<file path="src/rtl/uart_pkg.sv">
// Shared UART definitions: line encodings, TX state encoding and the baud divisor helper.
package uart_pkg;

  localparam int   DATA_BITS  = 8;
  localparam logic IDLE_LEVEL = 1'b1;

  typedef enum logic [1:0] {
    BAUD_2400  = 2'b00,
    BAUD_4800  = 2'b01,
    BAUD_9600  = 2'b10,
    BAUD_19200 = 2'b11
  } baud_sel_t;

  // Encoding 2'b11 is deliberately left out and behaves as no parity.
  typedef enum logic [1:0] {
    PAR_NONE = 2'b00,
    PAR_ODD  = 2'b01,
    PAR_EVEN = 2'b10
  } parity_t;

  typedef enum logic [2:0] {
    TX_IDLE   = 3'd0,
    TX_START  = 3'd1,
    TX_DATA   = 3'd2,
    TX_PARITY = 3'd3,
    TX_STOP   = 3'd4
  } tx_state_t;

  // Clocks per bit; the clock must be fast enough that the result is at least 2.
  function automatic logic [15:0] baud_div(input int clk_hz, input logic [1:0] sel);
    int baud;
    case (sel)
      BAUD_2400: baud = 2400;
      BAUD_4800: baud = 4800;
      BAUD_9600: baud = 9600;
      default:   baud = 19200;
    endcase
    return 16'(clk_hz / baud);
  endfunction

endpackage

</file>
<file path="src/rtl/uart_tx_if.sv">
// Handshake, frame configuration and serial line shared between a UART TX user and the transmitter.
interface uart_tx_if;
  logic [1:0] baud_rate;
  logic [1:0] parity_type;
  logic       stop_bits;
  logic       tx_start;
  logic [7:0] data_in;
  logic       tx_out;
  logic       busy;
  logic       done;

  modport master (
    output baud_rate, parity_type, stop_bits, tx_start, data_in,
    input  tx_out, busy, done
  );

  modport slave (
    input  baud_rate, parity_type, stop_bits, tx_start, data_in,
    output tx_out, busy, done
  );
endinterface

</file>
<file path="src/rtl/baud_gen_tx.sv">
// Loadable modulo-DIV counter; bit_tick marks the last clock of every bit period.
module baud_gen_tx (
  input  logic        clk,
  input  logic        rst,
  input  logic        load,
  input  logic [15:0] div,
  output logic        bit_tick
);

  logic [15:0] cnt_q, cnt_d;

  assign bit_tick = (cnt_q == div - 16'd1);

  always_comb begin
    cnt_d = cnt_q + 16'd1;
    if (load || bit_tick) begin
      cnt_d = '0;
    end
  end

  always_ff @(posedge clk or negedge rst) begin
    if (!rst) begin
      cnt_q <= '0;
    end else begin
      cnt_q <= cnt_d;
    end
  end

endmodule

</file>
<file path="src/rtl/uart_tx.sv">
// 8-bit UART transmitter: start bit, LSB-first data, optional parity, one or two stop bits.
module uart_tx #(
  parameter int CLK_HZ = 50_000_000
) (
  input  logic      clk,
  input  logic      rst,
  uart_tx_if.slave  bus
);
  import uart_pkg::*;

  localparam logic [2:0] S_IDLE   = TX_IDLE;
  localparam logic [2:0] S_START  = TX_START;
  localparam logic [2:0] S_DATA   = TX_DATA;
  localparam logic [2:0] S_PARITY = TX_PARITY;
  localparam logic [2:0] S_STOP   = TX_STOP;
  localparam logic [2:0] LAST_BIT = 3'(DATA_BITS - 1);

  logic [2:0]  state_q, state_d;
  logic [2:0]  bit_idx_q, bit_idx_d;
  logic        stop_cnt_q, stop_cnt_d;
  logic [7:0]  data_q, data_d;
  logic        par_en_q, par_en_d;
  logic        par_bit_q, par_bit_d;
  logic        two_stop_q, two_stop_d;
  logic [15:0] div_q, div_d;
  logic        tx_q, tx_d;
  logic        busy_q, busy_d;
  logic        done_q, done_d;
  logic        load;
  logic        bit_tick;

  baud_gen_tx u_baud (
    .clk      (clk),
    .rst      (rst),
    .load     (load),
    .div      (div_q),
    .bit_tick (bit_tick)
  );

  // Outputs are computed one cycle ahead so tx_out/busy/done come straight from flops.
  always_comb begin
    state_d    = state_q;
    bit_idx_d  = bit_idx_q;
    stop_cnt_d = stop_cnt_q;
    data_d     = data_q;
    par_en_d   = par_en_q;
    par_bit_d  = par_bit_q;
    two_stop_d = two_stop_q;
    div_d      = div_q;
    tx_d       = tx_q;
    busy_d     = busy_q;
    done_d     = 1'b0;
    load       = 1'b0;

    case (state_q)
      S_IDLE: begin
        tx_d   = IDLE_LEVEL;
        busy_d = 1'b0;
        if (bus.tx_start) begin
          data_d     = bus.data_in;
          two_stop_d = bus.stop_bits;
          div_d      = baud_div(CLK_HZ, bus.baud_rate);
          par_en_d   = 1'b0;
          par_bit_d  = 1'b0;
          if (bus.parity_type == PAR_ODD) begin
            par_en_d  = 1'b1;
            par_bit_d = ~^bus.data_in;
          end else if (bus.parity_type == PAR_EVEN) begin
            par_en_d  = 1'b1;
            par_bit_d = ^bus.data_in;
          end
          load    = 1'b1;
          state_d = S_START;
          tx_d    = 1'b0;
          busy_d  = 1'b1;
        end
      end
      S_START: begin
        if (bit_tick) begin
          state_d   = S_DATA;
          bit_idx_d = '0;
          tx_d      = data_q[0];
        end
      end
      S_DATA: begin
        if (bit_tick) begin
          if (bit_idx_q == LAST_BIT) begin
            if (par_en_q) begin
              state_d = S_PARITY;
              tx_d    = par_bit_q;
            end else begin
              state_d    = S_STOP;
              stop_cnt_d = 1'b0;
              tx_d       = IDLE_LEVEL;
            end
          end else begin
            bit_idx_d = bit_idx_q + 3'd1;
            tx_d      = data_q[bit_idx_q + 3'd1];
          end
        end
      end
      S_PARITY: begin
        if (bit_tick) begin
          state_d    = S_STOP;
          stop_cnt_d = 1'b0;
          tx_d       = IDLE_LEVEL;
        end
      end
      S_STOP: begin
        if (bit_tick) begin
          if (two_stop_q && !stop_cnt_q) begin
            stop_cnt_d = 1'b1;
          end else begin
            state_d = S_IDLE;
            busy_d  = 1'b0;
            done_d  = 1'b1;
            tx_d    = IDLE_LEVEL;
          end
        end
      end
      default: begin
        state_d = S_IDLE;
        tx_d    = IDLE_LEVEL;
        busy_d  = 1'b0;
      end
    endcase
  end

  always_ff @(posedge clk or negedge rst) begin
    if (!rst) begin
      state_q    <= S_IDLE;
      bit_idx_q  <= '0;
      stop_cnt_q <= 1'b0;
      data_q     <= '0;
      par_en_q   <= 1'b0;
      par_bit_q  <= 1'b0;
      two_stop_q <= 1'b0;
      div_q      <= '0;
      tx_q       <= IDLE_LEVEL;
      busy_q     <= 1'b0;
      done_q     <= 1'b0;
    end else begin
      state_q    <= state_d;
      bit_idx_q  <= bit_idx_d;
      stop_cnt_q <= stop_cnt_d;
      data_q     <= data_d;
      par_en_q   <= par_en_d;
      par_bit_q  <= par_bit_d;
      two_stop_q <= two_stop_d;
      div_q      <= div_d;
      tx_q       <= tx_d;
      busy_q     <= busy_d;
      done_q     <= done_d;
    end
  end

  assign bus.tx_out = tx_q;
  assign bus.busy   = busy_q;
  assign bus.done   = done_q;

endmodule

</file>
<file path="src/flat_wrapper.sv">
// flat-port wrapper written by rule: the top's interface ports become plain ports
module uart_tx_flat import uart_pkg::*;
#(
  parameter int CLK_HZ = 50_000_000
)
  (clk, rst, bus_baud_rate, bus_parity_type, bus_stop_bits, bus_tx_start, bus_data_in, bus_tx_out, bus_busy, bus_done);
  uart_tx_if bus_i ();
  input  logic clk;
  input  logic rst;
  input wire logic [$bits(bus_i.baud_rate)-1:0] bus_baud_rate;
  input wire logic [$bits(bus_i.parity_type)-1:0] bus_parity_type;
  input wire logic [$bits(bus_i.stop_bits)-1:0] bus_stop_bits;
  input wire logic [$bits(bus_i.tx_start)-1:0] bus_tx_start;
  input wire logic [$bits(bus_i.data_in)-1:0] bus_data_in;
  output wire logic [$bits(bus_i.tx_out)-1:0] bus_tx_out;
  output wire logic [$bits(bus_i.busy)-1:0] bus_busy;
  output wire logic [$bits(bus_i.done)-1:0] bus_done;
  assign bus_i.baud_rate = bus_baud_rate;
  assign bus_i.parity_type = bus_parity_type;
  assign bus_i.stop_bits = bus_stop_bits;
  assign bus_i.tx_start = bus_tx_start;
  assign bus_i.data_in = bus_data_in;
  assign bus_tx_out = bus_i.tx_out;
  assign bus_busy = bus_i.busy;
  assign bus_done = bus_i.done;
  uart_tx #(.CLK_HZ(CLK_HZ)) u_core (.clk(clk), .rst(rst), .bus(bus_i));
endmodule
</file>
<file path="config.mk">
export PLATFORM = asap7
export DESIGN_NAME = uart_tx_flat
export DESIGN_NICKNAME = d
export VERILOG_FILES = /design/src/rtl/uart_pkg.sv /design/src/rtl/uart_tx_if.sv /design/src/rtl/baud_gen_tx.sv /design/src/rtl/uart_tx.sv /design/src/flat_wrapper.sv
export SDC_FILE = /design/constraint.sdc
export NUM_CORES = 1
export LEC_CHECK = 0
export ABC_AREA = 1
export BUFFER_PORTS_ARGS = -buffer_cell BUFx4_ASAP7_75t_R
export CAP_MARGIN = 15
export CORE_ASPECT_RATIO = 0.8
export CORE_MARGIN = 1
export CORE_UTILIZATION = 54
export CORNER = WC
export DETAILED_ROUTE_END_ITERATION = 8
export GPL_ROUTABILITY_DRIVEN = 0
export HOLD_SLACK_MARGIN = 5.0
export PLACE_DENSITY = 0.8
export SYNTH_ARGS = -nofsm -noshare
export SYNTH_HDL_FRONTEND = slang
export SYNTH_HIERARCHICAL = 1
export SYNTH_MINIMUM_KEEP_SIZE = 0
export SYNTH_SLANG_ARGS = --single-unit
</file>
<file path="constraint.sdc">
# times in ps, capacitances in fF
create_clock -name clk -period 665 [get_ports clk]
set_clock_uncertainty 20 [all_clocks]
set_input_delay 99.75 -clock clk [delete_from_list [all_inputs] [get_ports clk]]
set_output_delay 99.75 -clock clk [all_outputs]
set_load 2 [all_outputs]
</file>
==> results.toml, run 1 <==
[critical_path]
crit_start = "u_core/div_q[14]$_DFFE_PN0P_"
crit_buf_inv = 2
critPathMaxStageDelay_ps = 106
critPathTopFamily = "simple AND/OR/NAND/NOR gates"
crit-reg2reg-launch = "u_core/div_q[14]$_DFFE_PN0P_"
setup.worst_path.start_class = "flip-flop"
critical_path.slowest_cell = "DFFASRHQNx1"
critPathMaxFanout = 7
required_ps = 701
critical_path_class = "reg2reg"
end_kind = "flip-flop"
crit_chain = "INVx3 -> NOR2x2 -> NAND2x2 -> NOR2x2 -> NAND3x2 -> AOI21x1 -> OAI21x1 -> NOR2x1 -> NAND2x1 -> NOR2x1 -> INVx1 -> AND3x2 -> AO21x1 -> NOR2x2 -> NAND2x2 -> NAND2x1 -> NAND2x1"
arrival_ps = 695

[floorplan]
die_y_um = 10.6
initial_utilization_pct = 55.6
core_area_um2 = 89.0
ios = 19
die-area_um2 = 134
rows = 31
die_w_um = 12.7

[power_and_ir_drop]
powerDensity_mw_per_mm2 = 6910
ir_worst_vdd_uv = 2950
power_leakage_uw = 0.549

[route]
post-route-drc-count = 0
via_per_inst = 6.17
m3WireLength_um = 341
drt_wl_total_um = 733
wl_m2_um = 320
routed.top_layer = "M5"
dr.pass1.iters = 2
num_vias = 3102
wl_per_cell_um = 1.46
wl_m4_um = 55
ant_nets = 0
drt-initial-drc-count = 50

[logic_synthesis]
synth_cells = 354
seq_area_frac_synth_pct = 35.2
synth.distinct_cells = 36
async_reset_ff_share_pct = 100
synth.avg_cell_area_um2 = 0.140
synth_ff_type = "DFFASRHQNx1"
ys_ff_latch = 46
netlist_area_um2 = 49.5
ys_warn_count = 34

[placement]
place_area_um2 = 55.3
hpwl_um = 576
io_buffer_count = 18

[final_layout]
most-common-layout-cells = "46 x DFFASRHQNx1, 46 x TIEHIx1, 42 x INVx1, 40 x NOR2x1, 28 x NAND2x1"
n_antenna_cell = 0
final_core_util_pct = 64.0
area_growth_pct = 15.1
drive_gt1_share_pct = 34.5
finish.instance_area_um2 = 57.0
final_nets = 456

[clocking]
numCtsBuffers = 5
cts_sinks = 46
cts_htree_levels = 2
insertion_delay_ps = 83
cts_tree = "built"
postCtsHoldBufs = 0
clk_pin_slew_ps = 41
cts-root-buf = "BUFx4"
cts_buffer_depth = 2

[sta]
hold_viol_final = 0
maxSlewViolCount = 0
fin_crit_ps = 659
slew_headroom_pct = 47.4
rsz0062_at_grt = "true"
setup_viol = 0
timing.final.crit_share_pct = 99.0
tightest_slew_ps = 168
setup-tns-final_ps = 0
fmax_ghz = 1.52

[grt]
grt_max_degree = 47
grt_remaining_overflow = 0
grt_pass1_vias = 2895
track_usage_pct = 7.24
grt_pass1_wl_um = 1280

[worst_hold_path]
min_path_type = "in2async"

[outcome]
status = "completed"

[run]
cap_violations = 0
## layer usage
| metal | up-vias | GRT usage [%] |
|---|---|---|
| M7 | - | 0 |
| M6 | 0 | 0 |
| M5 | 0 | 1.74 |
| M4 | 16 | 1.62 |
| M3 | 137 | 13.9 |
| M2 | 1717 | 18.1 |
| M1 | 1232 | - |
## cells in the mapped netlist (2+ instances only)
cell         count  area (um2)
OA211x2          2       0.233
NAND2x2          3       0.437
OAI21x1         14        1.63
TIEHIx1          2      0.0875
BUFx12f          3       0.787
XNOR2x2          9        1.44
AND3x1           8       0.700
OA22x2           2       0.292
AO21x1          27        2.36
NOR3x1           5       0.802
XOR2x1           3       0.525
OR2x2            3       0.262
NOR2x1          43        3.76
AOI21x1         13        1.52
AND2x2          12        1.05
NAND3x1          8        1.28
DFFASRHQNx1     46        17.4
NAND3x2          3       0.875
XOR2x2          25        4.01
AO22x1           2       0.262
OA21x2          14        1.43
INVx1           48        2.10
NAND2x1         29        2.54
INVx2            3       0.175
OR3x1            2       0.175
NOR2x2          15        2.19
## per-stage QoR
stage	cells	hold slack [ps]	worst slack, ps	power [uW]
after floorplan	401	36.9	0.118	324
after global placement	486	62.2	1.71	344
after detailed placement	486	63.8	-7.44	347
after CTS	499	25.2	1.09	389
after global routing	503	24.7	-19.0	410
final	503	23.2	6.42	394
## power breakdown
group          internal [uW]  total (uW)  leakage, uW  switching (uW)
combinational            118         245        0.433             127
clock                   15.6        37.2       0.0137            21.6
sequential              91.4         111        0.101            20.0
total                    225         394        0.549             168
## cells by family (layout without fill, tap and decap cells)
group	after synthesis	count (layout)	share of synthesized area, %
flip-flops	46	46	35.2
XOR/XNOR	37	37	12.1
AND/OR/NAND/NOR	133	133	28.9
AO/OA/AOI/OAI	78	78	16.7
buffers and inverters	57	97	6.84
other	3	50	0.265
## worst register-to-register path, stage delays in order (launching register included)
cell and delay, ps:
DFFASRHQNx1 106, INVx3 32, NOR2x2 27, NAND2x2 32, NOR2x2 49, NAND3x2 39, AOI21x1 21, OAI21x1 29
NOR2x1 24, NAND2x1 30, NOR2x1 26, INVx1 20, AND3x2 49, AO21x1 36, NOR2x2 28, NAND2x2 29
NAND2x1 18, NAND2x1 17
## final cells by class
class	count	area, um2
inverters	52	2.48
multi-input cells	248	28.8
repair buffers	37	3.44
fillers	501	32.1
tie cells	50	2.19
flip-flops and latches	46	17.4
well taps	62	1.81
clock inverters	2	0.146
clock buffers	6	0.685
## final timing paths
path,to,slack (ps),cells past startpoint
setup / recovery,u_core/state_q[0]$_DFFE_PN0P_,6,17
hold / removal,u_core/data_q[7]$_DFFE_PN0P_,23,1
setup reg to reg,u_core/state_q[0]$_DFFE_PN0P_,6,17
hold reg to reg,u_core/bit_idx_q[2]$_DFFE_PN0P_,63,1
max in group asynchronous,u_core/bus.tx_out$_DFFE_PN1P_,516,1
min in group clk,u_core/two_stop_q$_DFFE_PN0P_,34,2
## repair_timing
item                       4_1_cts  5_1_grt
setup buffers                    5        4
hold endpoints to repair         0        0
pin swaps                        5       15
resized for setup                1        1
setup endpoints to repair        4        5
## sequential cells by signal, summed over array words and instances, names as in the netlist
signal	flops
u_core/bit_idx_q	3
u_core/bus.done	1
u_core/state_q	3
u_core/div_q	9
u_core/data_q	8
u_core/bus.busy	1
u_core/two_stop_q	1
u_core/stop_cnt_q	1
u_core/u_baud/cnt_q	16
u_core/bus.tx_out	1
u_core/par_en_q	1
u_core/par_bit_q	1
Power figures use the tool's default switching activity.
==> inputs of run 2 (changes only) <==
--- a/config.mk
+++ b/config.mk
@@ -6,6 +6,7 @@
 export NUM_CORES = 1
 export LEC_CHECK = 0
 export ABC_AREA = 1
+export ABC_CLOCK_PERIOD_IN_PS = 665
 export BUFFER_PORTS_ARGS = -buffer_cell BUFx4_ASAP7_75t_R
 export CAP_MARGIN = 15
 export CORE_ASPECT_RATIO = 0.8
@@ -16,6 +17,8 @@
 export GPL_ROUTABILITY_DRIVEN = 0
 export HOLD_SLACK_MARGIN = 5.0
 export PLACE_DENSITY = 0.8
+export REMOVE_ABC_BUFFERS = 1
+export SLEW_MARGIN = 20
 export SYNTH_ARGS = -nofsm -noshare
 export SYNTH_HDL_FRONTEND = slang
 export SYNTH_HIERARCHICAL = 1
==> run 2 against run 1 <==
Against the previous run:
- cell count is 2.0% higher
- non-clock buffer count is 10 higher
- power is 1.4% higher
- largest power group unchanged
- first-iteration DRC count is 4.0% lower
- register-to-register slack better by 16 ps
- largest cell class unchanged
- die area stayed put
==> results.toml, run 2 (synthesized netlist as in run 1, its figures left out) <==
[outcome]
status = "completed"

[floorplan]
die_w_um = 12.7
ios = 19
initial_utilization_pct = 55.6
core_area_um2 = 89.0
die_y_um = 10.6
rows = 31
die-area_um2 = 134

[sta]
timing.final.crit_share_pct = 96.6
setup_viol = 0
slew_headroom_pct = 48.2
fmax_ghz = 1.56
worst_slack_ps = 22.8
rsz0062_at_grt = "true"
fin_crit_ps = 642
hold_viol_final = 0
holdWs_ps = 19.7
tightest_slew_ps = 166
maxSlewViolCount = 0

[power_and_ir_drop]
powerDensity_mw_per_mm2 = 6920
p_total_uw = 399
ir_worst_vdd_uv = 2770
power_leakage_uw = 0.563

[grt]
grtUsagem4_pct = 2.06
m3_usage_pct = 13.8
grt_pass1_vias = 2903
track_usage_pct = 7.20
grt_max_degree = 47
grt_busiest_layer = "M2"
m2_usage_pct = 17.9
grt_pass1_wl_um = 1280
grt_remaining_overflow = 0

[final_layout]
largest_reg_flops = 16
fillers = 481
multi_input_area_um2 = 28.8
regArea_um2 = 17.4
n_antenna_cell = 0
final_nets = 466
drive_gt1_share_pct = 36.1
most-common-layout-cells = "46 x DFFASRHQNx1, 46 x TIEHIx1, 41 x INVx1, 40 x NOR2x1, 28 x NAND2x1"
reg_top3 = "u_core/u_baud/cnt_q: 16 flops, u_core/div_q: 9 flops, u_core/data_q: 8 flops"
regMostFlops = "u_core/u_baud/cnt_q"
area_growth_pct = 16.6

[clocking]
cts-root-buf = "BUFx4"
cts_htree_levels = 2
postCtsHoldBufs = 0
numCtsBuffers = 5
cts_buffer_depth = 2
insertion_delay_ps = 84
cts_sinks = 46
cts_tree = "built"
clk_pin_slew_ps = 43

[critical_path]
end_kind = "flip-flop"
arrival_ps = 679
critPathMaxFanout = 7
critical_path_class = "reg2reg"
setup.worst_path.start_class = "flip-flop"
required_ps = 702
r2r_setup_slack_ps = 23

[placement]
io_buffer_count = 18
dpl_worst_slack_ps = 0.917
hpwl_um = 594

[run]
cap_violations = 0

[route]
drt_wl_total_um = 735
num_vias = 3098
wl_per_cell_um = 1.43
post-route-drc-count = 0
dr.pass1.iters = 3
via_per_inst = 6.04
ant_nets = 0
drt-initial-drc-count = 48

[worst_hold_path]
min_path_type = "in2async"
run 2: changes by cell type in the layout (fill, tap and decap cells not counted), sizes merged:
cell | previous run | this run
BUF | 43 | 53
run 2: worst paths after layout:
| path | from | endpoint | cells past startpoint |
|---|---|---|---|
| max | u_core/div_q[14]$_DFFE_PN0P_ | u_core/bus.tx_out$_DFFE_PN1P_ | 17 |
| min in group clk | bus_stop_bits | u_core/two_stop_q$_DFFE_PN0P_ | 2 |
| max reg2reg | u_core/div_q[14]$_DFFE_PN0P_ | u_core/bus.tx_out$_DFFE_PN1P_ | 17 |
| max in group asynchronous | rst | u_core/bus.tx_out$_DFFE_PN1P_ | 1 |
| min | rst | u_core/data_q[2]$_DFFE_PN0P_ | 1 |
| min reg2reg | u_core/bit_idx_q[2]$_DFFE_PN0P_ | u_core/bit_idx_q[2]$_DFFE_PN0P_ | 1 |
run 2: report_power, final:
part | total, uW | leakage, uW | internal, uW | switching [uW]
clock network | 39.3 | 0.0157 | 17.0 | 22.2
registers | 111 | 0.101 | 91.4 | 19.8
logic | 249 | 0.446 | 120 | 128
run 2: area by class of cell:
class / instances / area share [%]
Clock buffer: 6 / 1.24
Clock inverter: 2 / 0.329
Inverter: 52 / 4.30
Multi-Input combinational cell: 248 / 49.9
Sequential cell: 46 / 30.2
Tap cell: 62 / 3.13
Tie cell: 50 / 3.79
Timing Repair Buffer: 47 / 7.08
run 2: routing by layer:
metal,vias up,part of all wire [%],wire [um]
M1,1251,-,-
M2,1727,45,331
M3,108,48,350
M4,12,5.4,40
M5,0,1.6,12
M6,0,0,0
M7,-,0,0
run 2: critical path: stages, from the launching register on:
cell         delay [ps]
DFFASRHQNx1          99
INVx2                33
NOR2x2               28
NAND2x2              37
NOR2x2               46
NAND3x2              44
XOR2x1               41
OAI21x1              20
NOR2x1               19
NAND2x1              19
NOR2x1               20
INVx1                17
AND3x2               31
AO21x1               43
NOR2x2               25
BUFx3                34
NOR2x1               17
AOI21x1              19
run 2: what timing repair did:
| action | in CTS | in global routing |
|---|---|---|
| pin swaps | 0 | 10 |
| setup buffers | 0 | 6 |
| endpoints found under the setup margin | 3 | 5 |
| cloned | 0 | 0 |
| gates resized for setup | 2 | 12 |
run 2: per-stage QoR:
| stage | TNS [ps] | util, % | cell area (um2) | std cells |
|---|---|---|---|---|
| 4_1_cts | 0 | 63.9 | 56.9 | 507 |
| 3_3_place_gp | 0 | 62.8 | 55.9 | 499 |
| 3_5_place_dp | 0 | 62.8 | 55.9 | 499 |
| 5_1_grt | -1.31 | 64.8 | 57.7 | 513 |
| 6_report | 0 | 64.8 | 57.7 | 513 |
| 2_1_floorplan | -651 | - | 50.5 | 396 |
==> inputs of run 3 (changes only) <==
--- a/config.mk
+++ b/config.mk
@@ -6,17 +6,17 @@
 export NUM_CORES = 1
 export LEC_CHECK = 0
 export ABC_AREA = 1
-export ABC_CLOCK_PERIOD_IN_PS = 665
+export ABC_CLOCK_PERIOD_IN_PS = 750
 export BUFFER_PORTS_ARGS = -buffer_cell BUFx4_ASAP7_75t_R
 export CAP_MARGIN = 15
 export CORE_ASPECT_RATIO = 0.8
 export CORE_MARGIN = 1
-export CORE_UTILIZATION = 54
+export CORE_UTILIZATION = 45
 export CORNER = WC
 export DETAILED_ROUTE_END_ITERATION = 8
 export GPL_ROUTABILITY_DRIVEN = 0
 export HOLD_SLACK_MARGIN = 5.0
-export PLACE_DENSITY = 0.8
+export PLACE_DENSITY = 0.68
 export REMOVE_ABC_BUFFERS = 1
 export SLEW_MARGIN = 20
 export SYNTH_ARGS = -nofsm -noshare
==> constraint.sdc (replaced) <==
# times in ps, capacitances in fF
create_clock -name clk -period 750 [get_ports clk]
set_clock_uncertainty 20 [all_clocks]
set_input_delay 112.5 -clock clk [delete_from_list [all_inputs] [get_ports clk]]
set_output_delay 112.5 -clock clk [all_outputs]
set_load 2 [all_outputs]
==> run 3 against run 2 <==
Against the previous run:
- power fell by 16%
- global-route usage fell by 0.81 points
- critical path depth did not move
- largest cell class unchanged
- sequential share of layout area rose by 0.95 points
- clock-buffer cell count fell by 1
- sequential cell count did not move
- non-clock buffer count fell by 22
- wire length rose by 0.54%
- sequential power fell by 11%
- first-iteration DRC count rose by 63%
- design area fell by 3.1%
==> results.toml, run 3 (synthesized netlist as in run 1, its figures left out) <==
[final_layout]
area_growth_pct = 13.0
fillers = 568
largest_reg_flops = 16
regArea_um2 = 17.4
multi_input_area_um2 = 28.7
regMostFlops = "u_core/u_baud/cnt_q"
most-common-layout-cells = "46 x DFFASRHQNx1, 46 x TIEHIx1, 45 x INVx1, 41 x NOR2x1, 28 x NAND2x1"
final_nets = 444
n_antenna_cell = 0
drive_gt1_share_pct = 31.5
reg_top3 = "u_core/u_baud/cnt_q: 16 flops, u_core/div_q: 9 flops, u_core/data_q: 8 flops"

[sta]
fmax_ghz = 1.41
maxSlewViolCount = 0
hold_viol_final = 0
setup-tns-final_ps = 0
worst_slack_ps = 42.3
setup_viol = 0
fin_crit_ps = 708
timing.final.crit_share_pct = 94.4
tightest_slew_ps = 170
slew_headroom_pct = 46.9
rsz0062_at_grt = "false"

[clocking]
cts_tree = "built"
cts_buffer_depth = 2
insertion_delay_ps = 86
numCtsBuffers = 5
postCtsHoldBufs = 0
cts_sinks = 46
clk_pin_slew_ps = 45
cts_setup_buffers = 0
cts_htree_levels = 2
cts-root-buf = "BUFx4"

[floorplan]
die_y_um = 11.4
die_w_um = 13.7
core_area_um2 = 107
initial_utilization_pct = 46.2
die-area_um2 = 156
rows = 34
ios = 19

[critical_path]
r2r-end = "u_core/state_q[2]$_DFFE_PN0P_"
end_kind = "flip-flop"
r2r_setup_slack_ps = 42
critical_path_class = "reg2reg"
crit_start = "u_core/div_q[9]$_DFFE_PN0P_"
required_ps = 788
r2r_cells = 17
arrival_ps = 746
crit-reg2reg-launch = "u_core/div_q[9]$_DFFE_PN0P_"
crit_end = "u_core/state_q[2]$_DFFE_PN0P_"
setup.worst_path.start_class = "flip-flop"
critPathMaxFanout = 5

[grt]
grt_remaining_overflow = 0
grt_pass1_wl_um = 1290
track_usage_pct = 6.39
grt_pass1_vias = 2874
grt_max_degree = 47

[route]
wl_per_cell_um = 1.49
dr.pass1.iters = 2
via_per_inst = 5.98
post-route-drc-count = 0
ant_nets = 0
drt_wl_total_um = 739
num_vias = 2970
drt-initial-drc-count = 78

[placement]
hpwl_um = 587
dpl_worst_slack_ps = 17.3
io_buffer_count = 18

[worst_hold_path]
min_path_type = "in2async"

[power_and_ir_drop]
p_total_uw = 336
ir_worst_vdd_uv = 1440
power_leakage_uw = 0.524
powerDensity_mw_per_mm2 = 6010

[outcome]
status = "completed"

[run]
cap_violations = 0
## run 3: cell types whose count changed in the layout (fill, tap and decap cells not counted), sizes merged
cell  delta
BUF     -23
INV      +1
## run 3: layout make-up
cell class / count / share of cell area, %
clock inverter: 3 / 0.548
multi-input combinational: 248 / 51.3
timing repair buffer: 25 / 4.22
clock buffer: 5 / 0.913
tap: 68 / 3.55
inverter: 52 / 4.33
tie: 50 / 3.91
sequential: 46 / 31.2
## run 3: worst min-delay path by stage
stage	slack [ps]	endpoint	from	cells after the start
2_1_floorplan	50	u_core/bus.tx_out$_DFFE_PN1P_	rst	0
3_3_place_gp	63	u_core/bit_idx_q[2]$_DFFE_PN0P_	u_core/bit_idx_q[2]$_DFFE_PN0P_	1
3_5_place_dp	63	u_core/bit_idx_q[2]$_DFFE_PN0P_	u_core/bit_idx_q[2]$_DFFE_PN0P_	1
4_1_cts	35	u_core/data_q[3]$_DFFE_PN0P_	rst	1
5_1_grt	34	u_core/data_q[3]$_DFFE_PN0P_	rst	1
6_report	34	u_core/data_q[3]$_DFFE_PN0P_	rst	1
## run 3: power breakdown
part / switching (uW) / internal, uW / total [uW]
sequential: 17.2 / 81.0 / 98.3
combinational: 110 / 95.2 / 205
clock: 21.0 / 11.6 / 32.6
## run 3: timing repair
item | 4_1_cts | 5_1_grt
resized for setup | 0 | 6
setup endpoints to repair | 0 | 5
endpoints found under the hold margin | 0 | 0
## run 3: worst max-delay path, stage by stage, from the launching register on
cell,delay [ps]
DFFASRHQNx1,93
INVx1,47
INVx1,34
NAND2x2,38
NOR2x1,36
AND2x2,45
OA21x2,40
OAI21x1,20
NOR2x1,22
NAND2x1,29
NOR2x1,28
INVx1,36
AND3x1,55
AO21x1,39
NOR2x2,32
NAND2x2,29
NAND2x1,18
NAND2x1,17
## run 3: metal layers
metal | wire length, um | global-route usage [%] | up-vias
M4 | 43 | 1.63 | 11
M7 | 0 | 0 | -
M6 | 0 | 0 | 0
M1 | - | - | 1208
M5 | 16 | 1.55 | 0
M3 | 344 | 12.6 | 92
M2 | 334 | 15.3 | 1659
## run 3: metrics by stage
stage               area, um2  std cells  hold WS (ps)  util (%)
floorplan                50.5        396          49.7         -
global placement         54.9        489          62.8      51.3
detailed placement       54.9        489          62.8      51.3
CTS                      55.7        497          34.6      52.0
global route             55.9        497          34.0      52.2
finish                   55.9        497          33.9      52.2
